### config.mk
export PLATFORM = ihp-sg13g2
export DESIGN_NAME = serial_adder_ctrl
export DESIGN_NICKNAME = d
export VERILOG_FILES = /design/src/rtl/serial_adder_ctrl.sv
export SDC_FILE = /design/constraint.sdc
export NUM_CORES = 1
export LEC_CHECK = 0
export BUFFER_PORTS_ARGS = -buffer_cell sg13g2_buf_2
export CAP_MARGIN = 20
export CORE_UTILIZATION = 30
export CTS_BUF_LIST = sg13g2_buf_2 sg13g2_buf_4 sg13g2_buf_8
export CTS_CLUSTER_SIZE = 5
export DETAILED_ROUTE_END_ITERATION = 10
export SETUP_SLACK_MARGIN = 0.15
export SKIP_CTS_REPAIR_TIMING = 1
export SLEW_MARGIN = 40
export SYNTH_ARGS = -nofsm -noshare
export SYNTH_HDL_FRONTEND = slang
export SYNTH_SLANG_ARGS = --single-unit
### constraint.sdc
create_clock -name clk -period 1.2 [get_ports clk]
set_input_delay 0.12 -clock clk [delete_from_list [all_inputs] [get_ports clk]]
set_output_delay 0.12 -clock clk [all_outputs]
set_load 0.01 [all_outputs]
### src/rtl/serial_adder_ctrl.sv
// Bit-serial add/subtract sequencer: one full adder walks the operands LSB-first with a registered carry.
// WIDTH+1 cycles from start to done; start is ignored while busy, and results stay held until the next done.

module adder_1bit (
   input  logic a,
   input  logic b,
   input  logic cin,
   output logic sum,
   output logic cout
);
   assign sum  = a ^ b ^ cin;
   assign cout = (a & b) | (cin & (a ^ b));
endmodule

module serial_adder_ctrl #(
   parameter int WIDTH = 8
) (
   input  logic             clk,
   input  logic             rst_n,
   input  logic             start,
   input  logic             sub,
   input  logic [WIDTH-1:0] a,
   input  logic [WIDTH-1:0] b,
   output logic             busy,
   output logic             done,
   output logic [WIDTH-1:0] sum,
   output logic             cout,
   output logic             overflow
);
   localparam int CW = (WIDTH > 1) ? $clog2(WIDTH) : 1;
   localparam logic [CW-1:0] LAST = CW'(WIDTH - 1);

   typedef enum logic [1:0] {IDLE, RUN, DONE} state_t;

   state_t           state_q, state_d;
   logic [WIDTH-1:0] a_q, a_d, b_q, b_d, res_q, res_d, sum_q, sum_d;
   logic             carry_q, carry_d, cout_q, cout_d, ovf_q, ovf_d;
   logic [CW-1:0]    cnt_q, cnt_d;
   logic             fa_sum, fa_cout;

   adder_1bit u_fa (
      .a   (a_q[0]),
      .b   (b_q[0]),
      .cin (carry_q),
      .sum (fa_sum),
      .cout(fa_cout)
   );

   always_comb begin
      state_d = state_q;
      a_d     = a_q;
      b_d     = b_q;
      res_d   = res_q;
      carry_d = carry_q;
      cnt_d   = cnt_q;
      sum_d   = sum_q;
      cout_d  = cout_q;
      ovf_d   = ovf_q;
      case (state_q)
         IDLE, DONE: begin
            if (start) begin
               // Subtraction is a + ~b + 1; the +1 rides in on the initial carry.
               a_d     = a;
               b_d     = sub ? ~b : b;
               carry_d = sub;
               cnt_d   = '0;
               state_d = RUN;
            end else begin
               state_d = IDLE;
            end
         end
         RUN: begin
            a_d     = a_q >> 1;
            b_d     = b_q >> 1;
            res_d   = {fa_sum, res_q[WIDTH-1:1]};
            carry_d = fa_cout;
            cnt_d   = cnt_q + CW'(1);
            if (cnt_q == LAST) begin
               // carry_q is still the carry into the MSB here.
               sum_d   = {fa_sum, res_q[WIDTH-1:1]};
               cout_d  = fa_cout;
               ovf_d   = carry_q ^ fa_cout;
               cnt_d   = '0;
               state_d = DONE;
            end
         end
         default: state_d = IDLE;
      endcase
   end

   always_ff @(posedge clk or negedge rst_n) begin
      if (!rst_n) begin
         state_q <= IDLE;
         a_q     <= '0;
         b_q     <= '0;
         res_q   <= '0;
         carry_q <= 1'b0;
         cnt_q   <= '0;
         sum_q   <= '0;
         cout_q  <= 1'b0;
         ovf_q   <= 1'b0;
      end else begin
         state_q <= state_d;
         a_q     <= a_d;
         b_q     <= b_d;
         res_q   <= res_d;
         carry_q <= carry_d;
         cnt_q   <= cnt_d;
         sum_q   <= sum_d;
         cout_q  <= cout_d;
         ovf_q   <= ovf_d;
      end
   end

   assign busy     = (state_q == RUN);
   assign done     = (state_q == DONE);
   assign sum      = sum_q;
   assign cout     = cout_q;
   assign overflow = ovf_q;
endmodule

### ihp-sg13g2_excerpts/config.mk
# Excerpt of ihp-sg13g2/config.mk
# The design's config.mk overrides what is set with ?=.
export DONT_USE_CELLS += \
sg13g2_lgcp_1 \
sg13g2_sighold \
sg13g2_slgcp_1 \
sg13g2_dfrbp_2
export MIN_ROUTING_LAYER    ?= Metal2
export MAX_ROUTING_LAYER    ?= Metal5
### ihp-sg13g2_excerpts/tech.lef
# Excerpt of ihp-sg13g2/lef/sg13g2_tech.lef
LAYER Metal2
  TYPE ROUTING ;
  DIRECTION VERTICAL ;
  PITCH 0.48 ;
  WIDTH 0.20 ;
END Metal2
LAYER Metal3
  TYPE ROUTING ;
  DIRECTION HORIZONTAL ;
  PITCH 0.42 ;
  WIDTH 0.20 ;
END Metal3
LAYER Metal4
  TYPE ROUTING ;
  DIRECTION VERTICAL ;
  PITCH 0.48 ;
  WIDTH 0.20 ;
END Metal4
LAYER Metal5
  TYPE ROUTING ;
  DIRECTION HORIZONTAL ;
  PITCH 0.42 ;
  WIDTH 0.20 ;
END Metal5
# Excerpt of ihp-sg13g2/lef/sg13g2_stdcell.lef
SITE CoreSite
  CLASS CORE ;
  SIZE 0.48 BY 3.78 ;
END CoreSite
### ihp-sg13g2_excerpts/setRC.tcl
# Excerpt of ihp-sg13g2/setRC.tcl
# kohm/um and pF/um, for estimates until the routed wires are extracted.
set_layer_rc -layer Metal2 -resistance 2.53519E-03 -capacitance 1.69121E-04
set_layer_rc -layer Metal3 -resistance 1.54329E-03 -capacitance 1.82832E-04
set_layer_rc -layer Metal4 -resistance 6.31424E-04 -capacitance 1.66454E-04
set_layer_rc -layer Metal5 -resistance 6.84051E-04 -capacitance 8.57431E-05
set_wire_rc -signal -resistance 2.07259E-03 -capacitance 1.73072E-04
set_wire_rc -clock -resistance 2.48603E-03 -capacitance 1.44812E-04
### ihp-sg13g2_excerpts/cells.lib
/* Parts of the Liberty data used for synthesis and timing (excerpt, values as in the source). It
   holds, for a selection of cell families, the type with the most instances after synthesis of run
   1. It also covers part of the worst setup path after synthesis of run 1. Some of that path's arcs
   have their delay table, in full. Other cells, attributes and tables are omitted. */
/* ihp-sg13g2/lib/sg13g2_stdcell_typ_1p20V_25C.lib */
library (sg13g2_stdcell_typ_1p20V_25C) {
  delay_model : table_lookup;
  capacitive_load_unit (1,pf);
  leakage_power_unit : "1pW";
  time_unit : "1ns";
  voltage_unit : "1V";
  input_threshold_pct_fall : 50;
  input_threshold_pct_rise : 50;
  nom_temperature : 25;
  nom_voltage : 1.2;
  output_threshold_pct_fall : 50;
  output_threshold_pct_rise : 50;
  slew_lower_threshold_pct_fall : 20;
  slew_lower_threshold_pct_rise : 20;
  slew_upper_threshold_pct_fall : 80;
  slew_upper_threshold_pct_rise : 80;
  operating_conditions (sg13g2_stdcell_typ_1p20V_25C) {
    process : 1;
    temperature : 25;
    voltage : 1.2;
  }
  lu_table_template (TIMING_DELAY_7x7ds1) {
    variable_1 : input_net_transition;
    variable_2 : total_output_net_capacitance;
  }
  cell (sg13g2_dfrbpq_1) {
    area : 48.9888;
    cell_leakage_power : 510.516;
    pin (Q) {
      direction : "output";
      function : "IQ";
      max_capacitance : 0.3;
      timing () {
        related_pin : "CLK";
        timing_sense : non_unate;
        timing_type : rising_edge;
        cell_rise (TIMING_DELAY_7x7ds1) {
          index_1 ("0.0186, 0.0966, 0.174, 0.3294, 0.6408, 1.263, 2.5074");
          index_2 ("0.001, 0.0234, 0.039, 0.0648, 0.108, 0.18, 0.3");
          values ( \
            "0.156312, 0.221556, 0.264872, 0.336742, 0.456284, 0.655461, 0.98727", \
            "0.193883, 0.259702, 0.303134, 0.374646, 0.494267, 0.693571, 1.02603", \
            "0.219552, 0.28525, 0.328671, 0.400172, 0.519756, 0.718981, 1.05283", \
            "0.258003, 0.323679, 0.367198, 0.438686, 0.558207, 0.75734, 1.0894", \
            "0.313349, 0.378983, 0.422406, 0.494019, 0.613563, 0.812697, 1.14462", \
            "0.389671, 0.455303, 0.498808, 0.570266, 0.689911, 0.889149, 1.22102", \
            "0.492522, 0.55849, 0.601935, 0.673454, 0.793027, 0.992345, 1.32417" \
          );
        }
      }
    }
    pin (CLK) {
      direction : "input";
      capacitance : 0.00276968;
    }
    pin (D) {
      direction : "input";
      capacitance : 0.00141962;
    }
    pin (RESET_B) {
      direction : "input";
      capacitance : 0.00508666;
    }
    ff (IQ,IQN) {
      clear : "RESET_B'";
      clocked_on : "CLK";
      next_state : "D";
    }
  }
  cell (sg13g2_inv_4) {
    area : 10.8864;
    pin (Y) {
      direction : "output";
      function : "!(A)";
      max_capacitance : 1.2;
      timing () {
        related_pin : "A";
        timing_sense : negative_unate;
        timing_type : combinational;
        cell_rise (TIMING_DELAY_7x7ds1) {
          index_1 ("0.0186, 0.0966, 0.174, 0.3294, 0.6408, 1.263, 2.5074");
          index_2 ("0.001, 0.0936, 0.156, 0.2592, 0.432, 0.72, 1.2");
          values ( \
            "0.01671, 0.0844096, 0.127816, 0.19952, 0.319393, 0.519524, 0.852236", \
            "0.031066, 0.126824, 0.17191, 0.243966, 0.363921, 0.563875, 0.897199", \
            "0.0379709, 0.16034, 0.210845, 0.285806, 0.406411, 0.6062, 0.939507", \
            "0.0459545, 0.212193, 0.275806, 0.363018, 0.491678, 0.694287, 1.02737", \
            "0.0547583, 0.287164, 0.373185, 0.487323, 0.642389, 0.864387, 1.20605", \
            "0.0626853, 0.384039, 0.507319, 0.662527, 0.868879, 1.14411, 1.53181", \
            "0.0663318, 0.503964, 0.678712, 0.903827, 1.19042, 1.56368, 2.05668" \
          );
        }
      }
    }
    pin (A) {
      direction : "input";
      capacitance : 0.0112211;
    }
  }
  cell (sg13g2_mux2_1) {
    area : 18.144;
    cell_leakage_power : 246.339;
    pin (X) {
      direction : "output";
      function : "(!S*A0)+(S*A1)";
      max_capacitance : 0.3;
    }
    pin (A0) {
      direction : "input";
      capacitance : 0.00278055;
    }
    pin (A1) {
      direction : "input";
      capacitance : 0.00288461;
    }
    pin (S) {
      direction : "input";
      capacitance : 0.00505031;
    }
  }
  cell (sg13g2_nand2_2) {
    area : 10.8864;
    pin (Y) {
      direction : "output";
      function : "!(A*B)";
      max_capacitance : 0.6;
      timing () {
        related_pin : "B";
        timing_sense : negative_unate;
        timing_type : combinational;
        cell_fall (TIMING_DELAY_7x7ds1) {
          index_1 ("0.0186, 0.0966, 0.174, 0.3294, 0.6408, 1.263, 2.5074");
          index_2 ("0.001, 0.0468, 0.078, 0.1296, 0.216, 0.36, 0.6");
          values ( \
            "0.0335398, 0.133185, 0.199677, 0.309473, 0.493418, 0.799786, 1.31017", \
            "0.0573555, 0.170153, 0.237361, 0.347459, 0.53152, 0.838136, 1.34871", \
            "0.0707263, 0.201703, 0.271956, 0.383336, 0.567648, 0.874229, 1.38559", \
            "0.0874377, 0.253501, 0.332187, 0.450887, 0.638709, 0.946017, 1.45676", \
            "0.109149, 0.33448, 0.431088, 0.567201, 0.771483, 1.08904, 1.60204", \
            "0.141235, 0.454795, 0.580609, 0.752435, 0.993675, 1.34648, 1.8855", \
            "0.190172, 0.620193, 0.797667, 1.02807, 1.33693, 1.76615, 2.37824" \
          );
        }
      }
    }
    pin (A) {
      direction : "input";
      capacitance : 0.00559162;
    }
    pin (B) {
      direction : "input";
      capacitance : 0.00571313;
    }
  }
  cell (sg13g2_o21ai_1) {
    area : 9.072;
    cell_leakage_power : 126.64;
    pin (Y) {
      direction : "output";
      function : "!((A1+A2)*B1)";
      max_capacitance : 0.3;
    }
    pin (A1) {
      direction : "input";
      capacitance : 0.00337155;
    }
    pin (A2) {
      direction : "input";
      capacitance : 0.0033406;
    }
    pin (B1) {
      direction : "input";
      capacitance : 0.00320963;
    }
  }
}
== Yosys cells after proc, flatten, opt, wreduce, memory -nomap -nowiden ==
Index checks and enable logic that the tools add are counted.

* Register bits after elaboration: 40
* Input port bits: 20
* Output and inout bits: 12
* Logic and storage cells: 40

* Add/subtract/negate cells: 1
* Eq/ne operators: 5
* Multiplexer cells: 13
* Bitwise logic cells: 7
* Reduce and logical (&&, ||, !) cells: 5

{| class="wikitable"
|+ Operators by type and width
! cell !! number
|-
| $pmux 8 s2 || 2
|-
| $mux 8 || 3
|-
| $not 8->8 || 1
|-
| $mux 3 || 2
|-
| $pmux 3 s2 || 1
|-
| $pmux 2 s2 || 1
|-
| $reduce_and 2->1 || 2
|-
| $add 3x1->3 const B || 1
|-
| $eq 3x3->1 const B || 1
|-
| $xor 1x1->1 || 3
|-
| $and 1x1->1 || 2
|-
| $eq 2x1->1 const B || 1
|-
| $eq 2x2->1 const B || 1
|-
| $logic_not 2->1 || 1
|-
| $mux 1 || 2
|-
| $mux 2 || 1
|-
| $ne 2x1->1 const B || 1
|-
| $ne 2x2->1 const B || 1
|-
| $pmux 1 s2 || 1
|-
| $reduce_bool 2->1 || 1
|-
| $reduce_or 2->1 || 1
|-
| $or 1x1->1 || 1
|}

== Logic depth before layout (Yosys ltp) ==
Gate-level depths: netlist of run 1.

* Depth after elaboration: 4
* Depth in mapped cells: 6
* Depth with buffers taken out: 5

== Hierarchy ==
From an unflattened synthesis of run 1, not the netlist that was laid out.

* Cell total of the unflattened synthesis: 145
* Area total of the unflattened synthesis: 3,122.0 um^2

{| class="wikitable"
|+ By module, submodules not included
! module !! instances !! cells an instance !! area each (um^2) !! sequential area each (um^2)
|-
| serial_adder_ctrl || 1 || 140 || 3,069.4 || 1,910.6
|-
| adder_1bit || 1 || 5 || 52.6 || 0.0
|}

== Worst setup path after synthesis of run 1 ==
No wires, ideal clock.

* Path kind: reg-to-reg
* Start point: register cnt_q[0]
* End point: register sum_q[7], in the netlist sum[7]
* Setup time: 122 ps
* Data arrival time: 724 ps
* Slack: 354 ps
* Stages on the path, launching flop included: 5
* Path buffers: 0
* Clock period less this slack: 846 ps
* Cells stage by stage: dfrbpq_1 > and3_2 > nand2_2 > inv_4 > mux2_1

* Word-level cells in the longest chain between the ends: 2

{| class="wikitable"
|+ RTL lines
! what !! line !! text
|-
| start: declaration || 38 || <nowiki>logic [CW-1:0] cnt_q, cnt_d;</nowiki>
|-
| start signal: assignment || 108 || <nowiki>cnt_q <= cnt_d;</nowiki>
|-
| $eq 3x3->1 || 78 || <nowiki>if (cnt_q == LAST) begin</nowiki>
|-
| $reduce_and 2->1 (no source line) || - ||
|-
| end signal: assignment || 109 || <nowiki>sum_q <= sum_d;</nowiki>
|-
| end: declaration || 36 || <nowiki>logic [WIDTH-1:0] a_q, a_d, b_q, b_d, res_q, res_d, sum_q, sum_d;</nowiki>
|}

No other way between the ends.
A chain may end at the register's enable or synchronous reset.

== Final worst setup path of run 1 ==
* Start point: register state_q[0]
* End point: output port busy

* Word-level cells in the longest chain between the ends: 1

{| class="wikitable"
|+ RTL lines
! what !! line !! text
|-
| start: declaration || 35 || <nowiki>state_t state_q, state_d;</nowiki>
|-
| start signal: assignment || 103 || <nowiki>state_q <= state_d;</nowiki>
|-
| $eq 2x1->1 || 115 || <nowiki>assign busy = (state_q == RUN);</nowiki>
|-
| end: declaration || 24 || <nowiki>output logic busy,</nowiki>
|}

No other way between the ends.

== The excerpt's cells in the synthesized netlist of run 1 ==
{| class="wikitable"
|+ Instances and area
! library cell !! number !! area of all instances (um^2)
|-
| dfrbpq_1 || 39 || 1,910.6
|-
| o21ai_1 || 20 || 181.4
|-
| mux2_1 || 17 || 308.4
|-
| nand2_2 || 2 || 21.8
|-
| inv_4 || 1 || 10.9
|-
| other types (20) || 71 || 708.9
|-
| all cells || 150 || 3,142.0
|}

== Slew, load and delay along the worst setup path after synthesis of run 1 ==
No wires, ideal clock.

* Path kind: reg-to-reg
* Clock arrival at the launching flip-flop: 0.0000 ns

{| class="wikitable"
|+ Arcs
! library cell !! pins !! edges !! slew at the input (ns) !! fanout !! load (pF) !! arc delay (ns)
|-
| dfrbpq_1 || CLK -> Q || rise -> rise || 0.0000 || 7 || 0.0210 || 0.2054
|-
| and3_2 || B -> X || rise -> rise || 0.0938 || 2 || 0.0095 || 0.1690
|-
| nand2_2 || B -> Y || rise -> fall || 0.0469 || 9 || 0.0488 || 0.1509
|-
| inv_4 || A -> Y || fall -> rise || 0.1525 || 3 || 0.0116 || 0.0492
|-
| mux2_1 || S -> X || rise -> fall || 0.0410 || 1 || 0.0014 || 0.1495
|}

* Data arrival time: 0.7239 ns
* Data required time: 1.0780 ns
* Slack: 0.3541 ns

==> reports/metrics.yaml, run 1 <==
run_status:
  status: "finished clean"
route:
  routed_via_density: 5.77
  routed_wl_um: 5140
  ant_nets: 0
  vias: 1189
  dr.pass1.iters: 4
  wire_per_inst_um: 25.0
  drt_iter0_markers: 40
  drc: 0
run:
  maxCapViolCount: 0
final_layout:
  register_area_sq_mm: 0.00191
  post-route-cell-area_sq_mm: 0.00365
  postLayoutCoreUtil: 0.365
  fillerInstances: 618
  num_antenna_cells: 0
  multi_input_area_sq_mm: 0.00105
  drive_gt1_frac: 0.248
  final_common_cell: "dfrbpq_1"
  final_nets: 227
  mostFrequentLayoutCells: "dfrbpq_1, buf_2, o21ai_1"
  syn_to_final_growth_pct: 16.2
  instances_no_fill: 206
timing:
  hold_viol: 0
  period_share: 0.800
  drv_fanout: 0
  grt_setup_unrepaired: "no"
  final.min_clock_period_ns: 0.961
  hold_slack_ns: 0.0612
  tightestPinTransition_ns: 0.209
  slew_violations: 0
  max_freq_mhz: 1040
  skew_ns: 0.00347
  finalSetupViolCount: 0
  maxSlewHeadroom: 0.917
  setup-tns-final_ns: 0
  worst_slack_ns: 0.239
clocking:
  cts_made_buffers: 9
  tritoncts: "built"
  clk_pin_slew_ns: 0.04
  cts.sinks: 39
  htreeDepth: 3
  clk_latency_ns: 0.23
  clockBufferDepth: 2
  root_buffer: "buf_4"
critical_path:
  slowest_delay_ns: 0.22
  crit_chain: "nand2b_2 > inv_8 > buf_2 > buf_2"
  end_kind: "output pin"
  critPathTopFamily: "buffers and inverters"
  crit_buf_inv: 3
  cp.required_ns: 1.08
  path_max_fanout: 7
  crit_top_cell: "buf_2"
  worstSetupPathType: "reg -> out"
  crit_slowest_cell: "dfrbpq_1"
  cp.arrival_ns: 0.84
  crit_path_start_kind: "flop"
yosys:
  synth_cells: 150
  yosys.cell_types.count: 25
  synthesis.area_sq_mm: 0.00314
  synth_flop_cell: "dfrbpq_1"
  syn-mean-instance-area_sq_um: 21.0
  ys_seq_elements: 39
  synthesis.nets: 170
  yosys_warnings: 1
  ys_seq_area_frac: 0.608
global_routing:
  grt_pass1_vias: 1299
  grt_first_pass_wirelength_um: 8040
  grt_antenna_before_repair: 0
  grt-ovfl-total: 0
  grt_max_degree: 9
  grt_usage: 0.0391
placement:
  placed_area_sq_mm: 0.00349
  placed_cells: 193
  routabilityCongestion: 0.511
  place_ws_ns: 0.176
  io_buffers: 31
  dp_hpwl_um: 3930
worst_hold_path:
  hold_class: "in -> reg"
pwr:
  power.density_mw_per_mm2: 1270
  power_leakage_nw: 418
  p_total_mw: 4.64
  peakVddDrop_mv: 13.3
floorplanning:
  die_w_um: 137
  start_util: 0.314
  tapCellCount: 0
  core-area_sq_mm: 0.0100
  rows: 26
  dieHeight_um: 137
  dieArea_sq_mm: 0.0189
  io_pins: 32
-- flip-flops by register name, summed over array words and instances, names as in the netlist --
register  flops
state_q       2
res_q         7
b_q           8
cout          1
cnt_q         3
sum           8
carry_q       1
a_q           8
overflow      1
-- layout make-up --
type | instances | share of cell area
Timing Repair Buffer | 53 | 0.123
Clock buffer | 9 | 0.0358
Clock inverter | 1 | 0.00149
Multi-Input combinational cell | 87 | 0.286
Inverter | 17 | 0.0303
Sequential cell | 39 | 0.523
-- worst min-delay path, cell delays in order --
cell and delay [ns]:
buf_2 0.06, nand2_1 0.03, o21ai_1 0.05
-- synth_stat cells, drive strengths merged (3+ instances only) --
| cell type | number | area, sq um |
|---|---|---|
| xnor2 | 3 | 43.5 |
| dfrbpq | 39 | 1910 |
| nand2 | 5 | 43.5 |
| o21ai | 20 | 181 |
| inv | 17 | 111 |
| nand3 | 5 | 45.4 |
| a22oi | 14 | 152 |
| buf | 7 | 76.2 |
| mux2 | 17 | 308 |
| a21oi | 4 | 36.3 |
| nand2b | 3 | 32.7 |
| xor2 | 7 | 102 |
-- cell families after synthesis --
logic type / after synthesis / share of synthesized area
muxes: 17 / 0.0982
and+or+nand+nor: 21 / 0.0664
AOI/OAI and AO/OA: 39 / 0.122
buffers and inverters: 24 / 0.0595
DFF: 39 / 0.608
xor gates and xnor gates: 10 / 0.0462
-- layer usage --
| layer | wire, um | track usage | vias up |
|---|---|---|---|
| Metal2 | 2610 | 0.0913 | 514 |
| Metal4 | 54 | 0 | 0 |
| Metal5 | 0 | 0 | - |
| Metal3 | 2480 | 0.0676 | 13 |
| Metal1 | - | - | 662 |
-- path summary, 6_finish.rpt --
check | from | end | slack [ns] | cells after the start
hold reg to reg | a_q[3] | a_q[3] | 0.30 | 2
setup / recovery | state_q[0] | busy | 0.24 | 4
min in group asynchronous | rst_n | state_q[1] | 0.14 | 1
setup reg to reg | state_q[0] | b_q[4] | 0.25 | 5
max in group asynchronous | rst_n | sum[3] | 0.69 | 3
hold / removal | a[7] | a_q[7] | 0.06 | 3
-- where the power goes --
part	internal, mW	switching (mW)
Sequential	2.60	0.250
Combinational	0.652	0.586
Clock	0.277	0.275
Power figures use the tool's default switching activity.
==> inputs of run 2 (changes only) <==
==> constraint.sdc (replaced) <==
create_clock -name clk -period 0.8 [get_ports clk]
set_input_delay 0.08 -clock clk [delete_from_list [all_inputs] [get_ports clk]]
set_output_delay 0.08 -clock clk [all_outputs]
set_load 0.01 [all_outputs]
==> reports/metrics.yaml, run 2 (same netlist as run 1, synthesis figures left out) <==
clocking:
  clk_latency_ns: 0.23  # about the same
  root_buffer: "buf_4"
  clk_pin_slew_ns: 0.04  # about the same
  cts.sinks: 39  # unchanged
  cts_made_buffers: 9  # unchanged
  tritoncts: "built"
  clockBufferDepth: 2  # unchanged
  htreeDepth: 3  # unchanged
route:
  ant_nets: 0  # unchanged
  routed_via_density: 5.58  # -3.3%
  wire_per_inst_um: 24.4  # -2.1%
  dr.pass1.iters: 4  # unchanged
  drc: 0  # unchanged
  vias: 1278  # +7.5%
  drt_iter0_markers: 63  # +57%
  routed_wl_um: 5600  # +8.8%
critical_path:
  cp.arrival_ns: 0.82  # -0.02 ns
  end_kind: "output pin"
  crit_top_cell: "buf_16"
  worstSetupPathType: "reg -> out"
  crit_slowest_cell: "dfrbpq_1"
  slowest_delay_ns: 0.18  # -0.04 ns
  crit_path_start_kind: "flop"
  reg2reg_depth: 7  # +2
  cp.required_ns: 0.72  # -0.36 ns
  r2r_end: "a_q[2]"
  r2r_start: "state_q[1]"
  crit_chain: "nand2b_2 > inv_8 > buf_16 > buf_16 > buf_16"
  path_max_fanout: 5  # -2
  r2r_setup_slack_ns: -0.09  # -0.34 ns
timing:
  tightestPinTransition_ns: 0.144  # -0.0646 ns
  grt_setup_unrepaired: "yes"
  worst_slack_ns: -0.0990  # -0.338 ns
  period_share: 1.12
  maxSlewHeadroom: 0.943  # +0.0257
  slew_violations: 0  # unchanged
  drv_fanout: 0  # unchanged
  hold_viol: 0  # unchanged
  skew_ns: 0.00635  # +0.00287 ns
  final.min_clock_period_ns: 0.899
  finalSetupViolCount: 29  # +29
  max_freq_mhz: 1110
  setup-tns-final_ns: -1.65  # -1.65 ns
floorplanning:
  core-area_sq_mm: 0.0100  # unchanged
  tapCellCount: 0  # unchanged
  io_pins: 32  # unchanged
  dieHeight_um: 137  # unchanged
  die_w_um: 137  # unchanged
  rows: 26  # unchanged
  start_util: 0.314  # unchanged
  dieArea_sq_mm: 0.0189  # unchanged
final_layout:
  final_nets: 244  # +7.5%
  num_antenna_cells: 0  # unchanged
  multi_input_area_sq_mm: 0.00107  # +2.1%
  instances_no_fill: 229  # +11%
  register_area_sq_mm: 0.00191  # about the same
  syn_to_final_growth_pct: 31.8
  mostFrequentLayoutCells: "buf_2, dfrbpq_1, o21ai_1"
  final_common_cell: "buf_2"
  drive_gt1_frac: 0.336  # +0.0887
  fillerInstances: 604  # -2.3%
pwr:
  p_total_mw: 7.97  # +72%
  power.density_mw_per_mm2: 1920  # +51%
  peakVddDrop_mv: 28.5  # +110%
  power_leakage_nw: 396  # -5.4%
worst_hold_path:
  min_to: "a_q[3]"
  worstHoldStart: "a[3]"
  min_delay_path_depth: 3  # unchanged
  hold_class: "in -> reg"
placement:
  io_buffers: 31  # unchanged
  dp_hpwl_um: 4120  # +4.8%
  placed_cells: 202  # +4.7%
  routabilityCongestion: 0.478  # -6.6%
  place_ws_ns: -0.0554  # -0.231 ns
global_routing:
  grt_max_degree: 9  # unchanged
  grt_first_pass_wirelength_um: 8780  # +9.1%
  grt-ovfl-total: 0  # unchanged
  grt_antenna_before_repair: 0  # unchanged
  grt_usage: 0.0428  # +0.00369
  grt_pass1_vias: 1406  # +8.2%
run_status:
  violations: "setup timing"
  status: "finished, violations left"
run:
  maxCapViolCount: 0  # unchanged
run 2: cell count changes in the layout (fill, tap and decap cells not counted):
cell           delta
a21oi_2           +2
buf_2             +8
dlygate4sd3_1     +1
a21oi_1           -2
buf_16            +3
dfrbpq_1          -1
buf_8             +9
buf_4             +2
dfrbpq_2          +1
nor4_1            -1
nor4_2            +1
run 2: critical path, delay by kind of cell, from the launching register on:
family,cells,cell delay [ns]
buf+inv,4,0.25
simple gates,1,0.17
flops,1,0.18
run 2: report_power, final:
group / switching [mW] / internal (mW) / total, mW
clock network: 0.452 / 0.558 / 1.01
registers: 0.346 / 3.90 / 4.25
logic: 1.11 / 1.60 / 2.71
total: 1.90 / 6.06 / 7.97
run 2: worst max path at each step:
stage	cells after the start	to	slack, ns	from
5_1_grt	5	busy	-0.16	state_q[1]
4_1_cts	5	busy	-0.18	state_q[1]
6_report	5	busy	-0.1	state_q[1]
2_1_floorplan	6	sum[7]	-0.04	state_q[1]
3_5_place_dp	4	cout	-0.06	state_q[1]
3_3_place_gp	4	cout	-0.04	state_q[1]
run 2: metrics by stage:
step                instance area (sq um)  utilization  hold WS (ns)
finish                               4140        0.414        0.0415
global placement                     3760        0.376         0.240
floorplan                            3160            -         0.176
CTS                                  3950        0.395      -0.00121
global route                         4140        0.414        0.0231
detailed placement                   3760        0.376         0.247
run 2: layout make-up:
cell class | instances | area share
sequential | 39 | 0.462
multi-input combinational | 87 | 0.258
timing repair buffer | 70 | 0.208
clock buffer | 15 | 0.0447
inverter | 17 | 0.0267
clock inverter | 1 | 0.00131
run 2: routing by layer:
| metal | track usage | up-vias | wire length (um) |
|---|---|---|---|
| Metal5 | 0 | - | 0 |
| Metal4 | 0 | 0 | 68 |
| Metal3 | 0.0705 | 14 | 2480 |
| Metal2 | 0.105 | 558 | 3060 |
| Metal1 | - | 706 | - |
